===== config.mk =====
export PLATFORM = asap7
export DESIGN_NAME = unsigned_div_seq_2nbyn_flat
export DESIGN_NICKNAME = d
export VERILOG_FILES = /design/src/rtl/unsigned_div_seq_2nbyn_if.sv /design/src/rtl/unsigned_div_seq_2nbyn.sv /design/src/flat_wrapper.sv
export SDC_FILE = /design/constraint.sdc
export NUM_CORES = 1
export LEC_CHECK = 0
export BUFFER_PORTS_ARGS = -buffer_cell BUFx4_ASAP7_75t_R
export CAP_MARGIN = 20
export CORE_UTILIZATION = 35
export CORNER = BC
export DETAILED_ROUTE_END_ITERATION = 12
export HOLD_SLACK_MARGIN = 10.0
export PLACE_DENSITY = 0.54
export REMOVE_ABC_BUFFERS = 1
export SYNTH_ARGS = -nofsm -noshare
export SYNTH_HDL_FRONTEND = slang
export SYNTH_SLANG_ARGS = --single-unit

===== constraint.sdc =====
# times in ps, capacitances in fF
create_clock -name clk -period 372 [get_ports clk]
set_input_delay 18.6 -clock clk [delete_from_list [all_inputs] [get_ports clk]]
set_output_delay 18.6 -clock clk [all_outputs]
set_load 3 [all_outputs]

===== src/rtl/unsigned_div_seq_2nbyn_if.sv =====
// Operand/result handshake bundle for the sequential 2N-by-N unsigned divider.
// The master side supplies operands and accepts results; the slave side is the divider.
interface unsigned_div_seq_2nbyn_if #(
   parameter int N = 8
);
   logic           in_valid;
   logic           in_ready;
   logic [2*N-1:0] z;
   logic [N-1:0]   y;
   logic           out_valid;
   logic           out_ready;
   logic [N-1:0]   x;
   logic [N-1:0]   r;
   logic           ovf;

   modport master (
      output in_valid, z, y, out_ready,
      input  in_ready, out_valid, x, r, ovf
   );

   modport slave (
      input  in_valid, z, y, out_ready,
      output in_ready, out_valid, x, r, ovf
   );
endinterface


===== src/rtl/unsigned_div_seq_2nbyn.sv =====
// Radix-2 restoring divider: 2N-bit z / N-bit y -> N-bit quotient x, remainder r, one bit per clock.
// Optional round-to-nearest quotient via macro DIV_ROUND_EN.
module unsigned_div_seq_2nbyn #(
   parameter int N = 8
) (
   input logic                    clk,
   input logic                    rst,
   unsigned_div_seq_2nbyn_if.slave bus
);
   localparam int CW = (N > 1) ? $clog2(N) : 1;

   typedef enum logic [1:0] {IDLE, CALC, DONE} state_t;

   state_t          state_reg, state_next;
   logic [N-1:0]    z_low_reg, z_low_next;
   logic [N-1:0]    y_reg, y_next;
   logic [N-1:0]    rem_reg, rem_next;
   logic [CW-1:0]   cnt_reg, cnt_next;
   logic [N-1:0]    q_reg, q_next;
   logic [N-1:0]    x_reg, x_next;
   logic [N-1:0]    r_reg, r_next;
   logic            ovf_reg, ovf_next;

   // Trial value is N+1 bits wide; the stored remainder is always below y so N bits hold it.
   logic [N:0]      t;
   logic            t_ge;
   logic [N-1:0]    rem_step;
   logic [N-1:0]    quo;

   always_ff @(posedge clk) begin
      if (rst) begin
         state_reg <= IDLE;
         z_low_reg <= '0;
         y_reg     <= '0;
         rem_reg   <= '0;
         cnt_reg   <= '0;
         q_reg     <= '0;
         x_reg     <= '0;
         r_reg     <= '0;
         ovf_reg   <= 1'b0;
      end else begin
         state_reg <= state_next;
         z_low_reg <= z_low_next;
         y_reg     <= y_next;
         rem_reg   <= rem_next;
         cnt_reg   <= cnt_next;
         q_reg     <= q_next;
         x_reg     <= x_next;
         r_reg     <= r_next;
         ovf_reg   <= ovf_next;
      end
   end

   always_comb begin
      state_next = state_reg;
      z_low_next = z_low_reg;
      y_next     = y_reg;
      rem_next   = rem_reg;
      cnt_next   = cnt_reg;
      q_next     = q_reg;
      x_next     = x_reg;
      r_next     = r_reg;
      ovf_next   = ovf_reg;
      bus.in_ready  = 1'b0;
      bus.out_valid = 1'b0;

      t        = {rem_reg, z_low_reg[cnt_reg]};
      t_ge     = (t >= {1'b0, y_reg});
      rem_step = t_ge ? N'(t - {1'b0, y_reg}) : t[N-1:0];
      quo      = {q_reg[N-2:0], t_ge};

      case (state_reg)
         IDLE: begin
            bus.in_ready = 1'b1;
            if (bus.in_valid) begin
               z_low_next = bus.z[N-1:0];
               y_next     = bus.y;
               // A high half at or above y means the quotient cannot fit in N bits.
               if (bus.y == '0 || bus.z[2*N-1:N] >= bus.y) begin
                  state_next = DONE;
                  ovf_next   = 1'b1;
                  x_next     = '1;
                  r_next     = '0;
               end else begin
                  state_next = CALC;
                  rem_next   = bus.z[2*N-1:N];
                  cnt_next   = CW'(N - 1);
                  q_next     = '0;
                  ovf_next   = 1'b0;
               end
            end
         end
         CALC: begin
            rem_next = rem_step;
            q_next   = quo;
            cnt_next = cnt_reg - CW'(1);
            if (cnt_reg == '0) begin
               state_next = DONE;
               r_next     = rem_step;
`ifdef DIV_ROUND_EN
               if ({rem_step, 1'b0} >= {1'b0, y_reg}) begin
                  if (&quo) begin
                     x_next   = quo;
                     ovf_next = 1'b1;
                  end else begin
                     x_next = quo + N'(1);
                  end
               end else begin
                  x_next = quo;
               end
`else
               x_next = quo;
`endif
            end
         end
         DONE: begin
            bus.out_valid = 1'b1;
            if (bus.out_ready) begin
               state_next = IDLE;
            end
         end
         default: begin
            state_next = IDLE;
         end
      endcase
   end

   assign bus.x   = x_reg;
   assign bus.r   = r_reg;
   assign bus.ovf = ovf_reg;
endmodule

===== src/flat_wrapper.sv =====
// flat-port wrapper written by rule: the top's interface ports become plain ports
module unsigned_div_seq_2nbyn_flat 
#(
   parameter int N = 8
)
  (clk, rst, bus_in_valid, bus_z, bus_y, bus_out_ready, bus_in_ready, bus_out_valid, bus_x, bus_r, bus_ovf);
  unsigned_div_seq_2nbyn_if #(.N(N)) bus_i ();
  input logic clk;
  input logic rst;
  input wire logic [$bits(bus_i.in_valid)-1:0] bus_in_valid;
  input wire logic [$bits(bus_i.z)-1:0] bus_z;
  input wire logic [$bits(bus_i.y)-1:0] bus_y;
  input wire logic [$bits(bus_i.out_ready)-1:0] bus_out_ready;
  output wire logic [$bits(bus_i.in_ready)-1:0] bus_in_ready;
  output wire logic [$bits(bus_i.out_valid)-1:0] bus_out_valid;
  output wire logic [$bits(bus_i.x)-1:0] bus_x;
  output wire logic [$bits(bus_i.r)-1:0] bus_r;
  output wire logic [$bits(bus_i.ovf)-1:0] bus_ovf;
  assign bus_i.in_valid = bus_in_valid;
  assign bus_i.z = bus_z;
  assign bus_i.y = bus_y;
  assign bus_i.out_ready = bus_out_ready;
  assign bus_in_ready = bus_i.in_ready;
  assign bus_out_valid = bus_i.out_valid;
  assign bus_x = bus_i.x;
  assign bus_r = bus_i.r;
  assign bus_ovf = bus_i.ovf;
  unsigned_div_seq_2nbyn #(.N(N)) u_core (.clk(clk), .rst(rst), .bus(bus_i));
endmodule

==> qor.yml, run 1 <==
power:
  p_per_area_nw_per_um2: 13700
  vdd.ir_drop.worst_v: 0.00341
  p_leak_nw: 32.7
critical_path:
  worstPathRequired_ps: 406
  path_max_fanout: 7
  crit_top_cell: "AO21x1"
  cp-start-kind: "flop"
  startpoint: "u_core.cnt_reg[1]"
  reg2reg_from: "u_core.cnt_reg[1]"
  crit_chain: "AND2x4 -> OA211x2 -> AO21x2 -> OR3x1 -> FAx1 -> INVx1 -> MAJx2 -> AO21x1 -> MAJx2 -> AOI21x1 -> XNOR2x2 -> AO21x1 -> AO21x1 -> AOI221x1"
  cp_slowest_cell: "DFFHQNx1"
  worstSetupPathType: "flop to flop"
  arrival_ps: 382
  cpPeakStageDelay_ps: 57
  end_kind: "flop"
cts:
  post_cts_resized: 0
  clk_path_buf_depth: 2
  clkLatencyLatePin_ps: 46
  cts_tree: "built"
  cts-root-buf: "BUFx4"
  htreeDepth: 2
  cts.sinks: 53
  clk_pin_slew_ps: 24
  cts_made_buffers: 5
synthesis:
  synth_top_cells_by_area: "DFFHQNx1 (34%), OA211x2 (7.8%), AO21x1 (5.8%), AOI21x1 (5.7%), INVx1 (5.4%)"
  synth-compound-area-share_pct: 31.9
  synthAdderAreaFrac_pct: 2.49
  synth_top_area_cell: "DFFHQNx1"
  ys_warn_count: 1
  yosys.area.top_type_share_pct: 34.3
  synthSimpleGateAreaFrac_pct: 18.3
  syn_inst: 362
  ys_seq_elements: 53
  synth_area_per_cell_um2: 0.124
  synth_area_um2: 45.1
  ys_seq_area_share_pct: 34.3
  netlist-cell-type-count: 34
  synth_xor_area_share_pct: 3.56
  synth_comb_area_leader: "compound AO/OA/AOI/OAI gates"
timing:
  clock_skew_ps: 3.82
  rsz0062_at_grt: "no"
  setup_ws_ps: 23.9
  slew_headroom_pct: 50.9
  fin_tns_setup_ps: 0
  slew_violations: 0
  min_period_ps: 348
  min_period_over_period_pct: 93.6
  worst_pin_slew_ps: 157
  max_freq_mhz: 2870
  hold_viol: 0
  setup_viol: 0
final_layout:
  layout_common_cells: "INVx1 (56), DFFHQNx1 (53), BUFx4 (51)"
  final-seq-area_um2: 15.5
  finalNetCount: 462
  fillers: 665
  area_growth_pct: 21.0
  layout_commonest_cell: "INVx1"
  drive_gt1_share_pct: 41.0
  num_antenna_cells: 0
  multi_input_area_um2: 25.4
placement:
  gp_congestion: 0.566
  port_buffers: 46
  dpl_worst_slack_ps: 31.5
  dpl.hpwl_um: 695
detailed_routing:
  wl_m4_um: 55
  dr_wl_m3_um: 474
  routedWlPerCell_um: 1.85
  route.antenna.remaining_nets: 0
  vias: 3433
  wl_um: 953
  wl_m2_um: 382
  firstDrtPassIters: 3
  drt-vias-per-instance: 6.65
  drt-initial-drc-count: 88
  drc: 0
floorplan:
  core_um2: 125
  fp.dieW_um: 13.3
  num_rows: 41
  ioPinCount: 47
  fp.dieH_um: 13.3
  die_area_um2: 178
  start_util_pct: 36.1
grt:
  grt_first_pass_wirelength_mm: 1.55
  grt_pass1_vias: 3266
  grt_util_all_layers_pct: 6.73
  overflow: 0
  grt_max_degree: 29
outcome:
  status: "completed"
worst_hold_path:
  min_from: "bus_z[14]"
  hp-class: "input pin to flop"
job:
  maxCapViolations: 0
final cells by class:
type,instances,area share [%]
sequential,53,28.4
clock buffer,6,1.74
multi-input combinational,230,46.5
tap,82,4.39
inverter,56,4.49
clock inverter,2,0.321
timing repair buffer,87,14.2
stage by stage:
stage	hold slack, ps	std cells	area [um^2]	total power, mW	utilization [%]
2_1_floorplan	13.3	339	43.3	0.533	-
3_3_place_gp	40.6	469	50.5	0.595	40.4
3_5_place_dp	40.5	469	50.5	0.596	40.4
4_1_cts	10.6	516	54.5	0.749	43.6
5_1_grt	10.7	516	54.5	0.771	43.6
6_report	11.6	516	54.5	0.746	43.6
cells in the mapped netlist (all sizes together):
master,n
AO22,1
NAND2,23
OAI21,8
AOI21,22
AOI211,4
AOI221,8
OA22,3
FA,1
OR3,28
OA21,8
MAJ,7
OR2,5
BUF,23
NOR2,7
DFFHQN,53
OR4,1
AOI22,1
XNOR2,10
AO21,31
AND3,9
NAND3,1
OA222,1
OR5,1
AND4,1
AO222,1
OA211,30
AND5,1
AND2,15
INV,56
OA31,2
timing repair:
item | 4_1_cts | 5_1_grt
setup buffers | 0 | 0
hold endpoints to repair | 37 | 0
hold buffers | 39 | 0
worst max-delay path: cells and delay by family (launching register included):
kind	cells	cell delay [ps]
buf+inv	1	11
compound gates	7	122
simple gates	2	50
xor+xnor	1	28
fa+ha+maj	3	66
flops	1	57
report_power, final:
part	internal [mW]	switching [mW]
clock network	0.0721	0.0781
logic	0.160	0.150
registers	0.256	0.0296
total	0.488	0.258
final timing paths:
| check | to | slack, ps | depth (start not counted) |
|---|---|---|---|
| setup reg to reg | u_core.rem_reg[6] | 24 | 14 |
| hold / removal | u_core.rem_reg[6] | 12 | 4 |
| hold reg to reg | u_core.bus.ovf | 41 | 1 |
| setup / recovery | u_core.rem_reg[6] | 24 | 14 |
routing by layer:
metal / GRT usage, % / part of all wire (%) / up-vias
M1: - / - / 1384
M2: 14.9 / 40 / 1880
M3: 13.8 / 50 / 136
M4: 1.45 / 5.8 / 33
M5: 2.62 / 4.3 / 0
M6: 0 / 0 / 0
M7: 0 / 0 / -
kinds of logic after synthesis:
family | count (synthesis)
DFF | 53
adders and majority gates | 8
AOI/OAI and AO/OA | 120
buffers and inverters | 79
and+or+nand+nor | 92
xor gates and xnor gates | 10
(Power assumes the default switching activity.)
==> run 2, diff against run 1 <==
CORE_ASPECT_RATIO = 2   (was not set)
clock period = 371 ps   (was 372 ps; I/O delays follow)
==> run 2 against run 1 <==
Sequential power hardly changed. Via count is 1.5% lower. Critical endpoint unchanged. Routed wire length is 7.0% higher. Design area is 1.2% higher. Highest routed layer unchanged. Die area is 1.5% higher. Clock power is 11% lower. Core utilization is 0.30 points lower. Critical path depth stayed put.
==> qor.yml, run 2 (same netlist as run 1, synthesis figures left out) <==
outcome:
  status: "completed"  # unchanged
timing:
  worst_pin_slew_ps: 159  # was 157 ps
  slew_headroom_pct: 50.4  # was 50.9%
  slew_violations: 0  # unchanged
  min_period_over_period_pct: 94.2  # was 93.6%
  rsz0062_at_grt: "no"  # unchanged
  setup_viol: 0  # unchanged
  hold_viol: 0  # unchanged
  setup_ws_ps: 21.6  # was 23.9 ps
  clock_skew_ps: 3.37  # was 3.82 ps
  max_freq_mhz: 2860  # was 2870 MHz
  fin_tns_setup_ps: 0  # unchanged
  min_period_ps: 349  # was 348 ps
cts:
  htreeDepth: 2  # unchanged
  clk_pin_slew_ps: 23  # was 24 ps
  clkLatencyLatePin_ps: 45  # was 46 ps
  post_cts_resized: 0  # unchanged
  cts_tree: "built"  # unchanged
  cts.sinks: 53  # unchanged
  postCtsSetupRepairBufs: 0  # unchanged
  cts_made_buffers: 5  # unchanged
  clk_path_buf_depth: 2  # unchanged
  cts-root-buf: "BUFx4"  # unchanged
critical_path:
  worstSetupPathType: "flop to flop"  # unchanged
  end_kind: "flop"  # unchanged
  cp-start-kind: "flop"  # unchanged
  arrival_ps: 382  # about the same
  worstPathRequired_ps: 403  # was 406 ps
  path_max_fanout: 7  # unchanged
final_layout:
  fillers: 686  # was 665
  num_antenna_cells: 0  # unchanged
  finalNetCount: 458  # was 462
  area_growth_pct: 22.4  # was 21.0%
  drive_gt1_share_pct: 40.5  # was 41.0%
  layout_common_cells: "INVx1 (56), DFFHQNx1 (53), BUFx4 (51)"  # unchanged
  post-route-util_pct: 43.3  # was 43.6%
  layout_commonest_cell: "INVx1"  # unchanged
floorplan:
  core_um2: 127  # was 125 um^2
  ioPinCount: 47  # unchanged
  num_rows: 59  # was 41
  fp.dieW_um: 10.0  # was 13.3 um
  fp.dieH_um: 18.0  # was 13.3 um
  start_util_pct: 35.4  # was 36.1%
  die_area_um2: 181  # was 178 um^2
power:
  p_leak_nw: 32.4  # was 32.7 nW
  p_per_area_nw_per_um2: 13300  # was 13700 nW/um^2
  vdd.ir_drop.worst_v: 0.00229  # was 0.00341 V
worst_hold_path:
  hp-class: "input pin to flop"  # unchanged
placement:
  dpl_worst_slack_ps: 28.1  # was 31.5 ps
  dpl.hpwl_um: 779  # was 695 um
  gp_congestion: 0.540  # was 0.566
  port_buffers: 46  # unchanged
detailed_routing:
  drc: 0  # unchanged
  firstDrtPassIters: 4  # was 3
  drt-initial-drc-count: 66  # was 88
  routedWlPerCell_um: 1.86  # was 1.85 um
  drt-vias-per-instance: 6.17  # was 6.65
  route.antenna.remaining_nets: 0  # unchanged
  vias: 3383  # was 3433
  wl_mm: 1.02  # was 953 um
grt:
  grt_pass1_vias: 3431  # was 3266
  grt_max_degree: 29  # unchanged
  grt_util_all_layers_pct: 7.13  # was 6.73%
  grt_first_pass_wirelength_mm: 1.62  # was 1.55 mm
  overflow: 0  # unchanged
job:
  maxCapViolations: 0  # unchanged
-- run 2: cell types whose count changed in the layout (fill, tap and decap cells not counted) --
cell | previous run | this run
INVx3 | 1 | 0
BUFx6f | 0 | 1
BUFx12 | 0 | 1
BUFx24 | 1 | 0
BUFx3 | 2 | 1
BUFx2 | 39 | 35
BUFx4f | 0 | 1
-- run 2: worst paths after layout --
kind / from / to / slack, ps / cells past startpoint
worst max register to register: u_core.cnt_reg[1] / u_core.rem_reg[6] / 22 / 14
worst min register to register: u_core.bus.ovf / u_core.bus.ovf / 41 / 1
worst min-delay path: bus_z[11] / u_core.rem_reg[3] / 11 / 4
worst max-delay path: u_core.cnt_reg[1] / u_core.rem_reg[6] / 22 / 14
-- run 2: worst max-delay path: stages, from the launching register on --
cell	delay (ps)
DFFHQNx1	57
AND2x4	23
OA211x2	26
AO21x2	23
OR3x1	27
FAx1	24
INVx1	12
MAJx2	21
AO21x1	18
MAJx2	21
AOI21x1	9
XNOR2x2	28
AO21x1	15
AO21x1	19
AOI221x1	12
-- run 2: routing by layer --
| layer | GRT usage, % | vias up | wire length, um |
|---|---|---|---|
| M1 | - | 1376 | - |
| M2 | 12.4 | 1833 | 322 |
| M3 | 17.4 | 133 | 602 |
| M4 | 1.36 | 41 | 49 |
| M5 | 2.94 | 0 | 45 |
| M6 | 0 | 0 | 0 |
| M7 | 0 | - | 0 |
-- run 2: stage by stage --
stage | hold slack, ps | instances | area [um^2] | total power [mW]
2_1_floorplan | 13.3 | 339 | 43.3 | 0.534
4_1_cts | 10.1 | 548 | 55.2 | 0.738
6_report | 11.3 | 548 | 55.2 | 0.733
3_5_place_dp | 40.6 | 505 | 51.6 | 0.601
3_3_place_gp | 40.7 | 504 | 51.5 | 0.598
5_1_grt | 10.4 | 548 | 55.2 | 0.757
-- run 2: what timing repair did --
action / in CTS / in global routing
endpoints found under the setup margin: 0 / 0
hold buffers: 35 / 0
hold endpoints to repair: 36 / 0
-- run 2: power by group --
| part | internal [mW] | switching, mW | leakage, nW |
|---|---|---|---|
| combinational | 0.160 | 0.151 | 23.0 |
| clock | 0.0596 | 0.0737 | 0.777 |
| sequential | 0.257 | 0.0316 | 8.58 |
-- run 2: cell type report --
type | count | area, um^2 | share of cell area [%]
inverter | 56 | 2.45 | 4.44
clock buffer | 7 | 0.860 | 1.56
clock inverter | 1 | 0.102 | 0.185
timing repair buffer | 83 | 7.48 | 13.6
multi-input combinational | 230 | 25.4 | 46.0
sequential | 53 | 15.5 | 28.0
tap | 118 | 3.44 | 6.24
==> run 3, diff against run 2 <==
CORE_UTILIZATION = 50   (was 35)
PLACE_DENSITY = 0.71   (was 0.54)
TNS_END_PERCENT = 10   (was not set)
==> run 3 against run 2 <==
Register-to-register slack worse by 2 ps. Core utilization is 19 points higher. Global-route usage is 1.8 points higher. Critical path depth stayed put. Final cell count is 3.1% lower. Combinational power hardly changed. Die area is 26% lower. Clock skew is 0.26 ps lower. Setup slack worse by 2.2 ps. Largest power group unchanged. Highest routed layer unchanged.
==> qor.yml, run 3 (same netlist as run 1, synthesis figures left out) <==
outcome:
  status: "completed"  # unchanged
worst_hold_path:
  min_from: "bus_y[7]"  # was bus_z[11]
  min_delay_path_depth: 3  # was 4
  hp-class: "input pin to flop"  # unchanged
  hold_end: "u_core.y_reg[7]"  # was u_core.rem_reg[3]
critical_path:
  crit_chain: "NAND2x1 -> OA211x2 -> AO21x1 -> OR3x1 -> FAx1 -> INVx1 -> MAJx2 -> AO21x1 -> MAJx2 -> AOI21x1 -> XNOR2x2 -> AO21x1 -> AO21x1 -> AOI221x1"  # was AND2x4 -> OA211x2 -> AO21x2 -> OR3x1 -> FAx1 -> INVx1 -> MAJx2 -> AO21x1 -> MAJx2 -> AOI21x1 -> XNOR2x2 -> AO21x1 -> AO21x1 -> AOI221x1
  path_max_fanout: 13  # was 7
  path_buf_inv: 1  # unchanged
  reg2reg_from: "u_core.cnt_reg[0]"  # was u_core.cnt_reg[1]
  cp_slowest_cell: "DFFHQNx1"  # unchanged
  worstSetupPathType: "flop to flop"  # unchanged
  arrival_ps: 384  # was 382 ps
  crit_top_cell: "AO21x1"  # unchanged
  worstRegToRegCells: 14  # unchanged
  cpPeakStageDelay_ps: 70  # was 57 ps
  cp-start-kind: "flop"  # unchanged
  path_delay_family: "compound AO/OA/AOI/OAI gates"  # unchanged
  worstPathRequired_ps: 404  # was 403 ps
  worstReg2RegEnd: "u_core.rem_reg[6]"  # unchanged
  worst-r2r-setup-slack_ps: 19  # was 22 ps
  end_kind: "flop"  # unchanged
grt:
  m2_usage_pct: 16.1  # was 12.4%
  grt_max_degree: 29  # unchanged
  grt_util_m3_pct: 21.4  # was 17.4%
  grt_pass1_vias: 3270  # was 3431
  overflow: 0  # unchanged
  use_m4_pct: 1.86  # was 1.36%
  grt_util_all_layers_pct: 8.95  # was 7.13%
  top_usage_layer: "M3"  # unchanged
  grt_first_pass_wirelength_mm: 1.54  # was 1.62 mm
timing:
  hold_viol: 0  # unchanged
  min_period_over_period_pct: 94.8  # was 94.2%
  fin_tns_setup_ps: 0  # unchanged
  worst_pin_slew_ps: 160  # was 159 ps
  slew_headroom_pct: 50.1  # was 50.4%
  setup_viol: 0  # unchanged
  clock_skew_ps: 3.11  # was 3.37 ps
  rsz0062_at_grt: "no"  # unchanged
  max_freq_mhz: 2840  # was 2860 MHz
  min_period_ps: 352  # was 349 ps
  slew_violations: 0  # unchanged
detailed_routing:
  route.antenna.remaining_nets: 0  # unchanged
  drc: 0  # unchanged
  firstDrtPassIters: 3  # was 4
  drt-initial-drc-count: 59  # was 66
  drt-vias-per-instance: 6.40  # was 6.17
  routedWlPerCell_um: 1.81  # was 1.86 um
  wl_um: 962  # was 1.02 mm
  vias: 3400  # was 3383
final_layout:
  num_antenna_cells: 0  # unchanged
  multi_input_area_um2: 25.4  # unchanged
  layout_commonest_cell: "INVx1"  # unchanged
  layout_common_cells: "INVx1 (56), DFFHQNx1 (53), BUFx4 (51)"  # unchanged
  final-seq-area_um2: 15.5  # unchanged
  finalNetCount: 461  # was 458
  final-instance-count-excl-fill: 531  # was 548
  fillers: 498  # was 686
  drive_gt1_share_pct: 40.9  # was 40.5%
  area_growth_pct: 21.8  # was 22.4%
cts:
  cts_tree: "built"  # unchanged
  cts.sinks: 53  # unchanged
  post_cts_resized: 0  # unchanged
  cts_made_buffers: 5  # unchanged
  clkLatencyLatePin_ps: 45  # about the same
  clk_path_buf_depth: 2  # unchanged
  clk_pin_slew_ps: 23  # about the same
  htreeDepth: 2  # unchanged
  cts-root-buf: "BUFx4"  # unchanged
power:
  vdd.ir_drop.worst_v: 0.00270  # was 0.00229 V
  p_leak_nw: 32.3  # was 32.4 nW
  p_per_area_nw_per_um2: 13300  # about the same
floorplan:
  core_um2: 87.9  # was 127 um^2
  fp.dieW_um: 8.71  # was 10.0 um
  ioPinCount: 47  # unchanged
  num_rows: 49  # was 59
  start_util_pct: 51.3  # was 35.4%
  fp.dieH_um: 15.4  # was 18.0 um
  die_area_um2: 134  # was 181 um^2
placement:
  gp_congestion: 0.543  # was 0.540
  port_buffers: 46  # unchanged
  dpl.hpwl_um: 706  # was 779 um
  dp.cells: 483  # was 505
job:
  maxCapViolations: 0  # unchanged
-- run 3: changes by cell type in the layout (fill, tap and decap cells not counted), sizes merged --
cell / delta
BUF: +2
CKINVDC: +1
-- run 3: how the worst max path moves through the flow --
stage | end | slack [ps] | from | cells after the start
final | u_core.rem_reg[6] | 19 | u_core.cnt_reg[0] | 14
after CTS | u_core.rem_reg[6] | 21 | u_core.cnt_reg[0] | 14
after global placement | u_core.rem_reg[6] | 31 | u_core.cnt_reg[0] | 14
after detailed placement | u_core.rem_reg[6] | 27 | u_core.cnt_reg[0] | 14
after floorplan | u_core.rem_reg[6] | 37 | u_core.cnt_reg[0] | 14
after global routing | u_core.rem_reg[6] | 9 | u_core.cnt_reg[0] | 14
-- run 3: where the power goes --
part / internal (mW) / leakage, nW / switching, mW
Combinational: 0.159 / 23.0 / 0.150
Sequential: 0.257 / 8.58 / 0.0324
Clock: 0.0551 / 0.752 / 0.0761
-- run 3: per-stage QoR --
step	hold slack (ps)	worst slack, ps	util, %	total power, mW	cell area (um^2)
6_report	11.5	19.4	62.5	0.730	54.9
4_1_cts	10.1	20.8	62.2	0.731	54.7
5_1_grt	9.94	8.99	62.5	0.752	54.9
3_3_place_gp	40.6	31.4	57.8	0.595	50.8
3_5_place_dp	40.6	26.5	57.8	0.597	50.8
2_1_floorplan	13.3	36.8	-	0.534	43.3
-- run 3: layer usage --
layer / vias up / routed length [um]
M7: - / 0
M6: 0 / 0
M5: 0 / 39
M4: 35 / 46
M3: 124 / 551
M2: 1859 / 324
M1: 1382 / -
-- run 3: what timing repair did --
item / in CTS / in global routing
hold buffers: 37 / 3
endpoints found under the hold margin: 37 / 3
endpoints found under the setup margin: 0 / 0
setup buffers: 0 / 0
-- run 3: worst reg2reg max path: stages, from the launching register on --
cell and delay [ps]:
DFFHQNx1 70, NAND2x1 11, OA211x2 27, AO21x1 24, OR3x1 28, FAx1 24
INVx1 12, MAJx2 21, AO21x1 18, MAJx2 22, AOI21x1 9, XNOR2x2 28
AO21x1 15, AO21x1 19, AOI221x1 12
-- run 3: final cells by class --
cell class	instances	share of cell area [%]
multi-input cells	230	46.2
flip-flops and latches	53	28.2
repair buffers	86	13.9
well taps	98	5.21
inverters	56	4.46
clock buffers	6	1.35
clock inverters	2	0.717
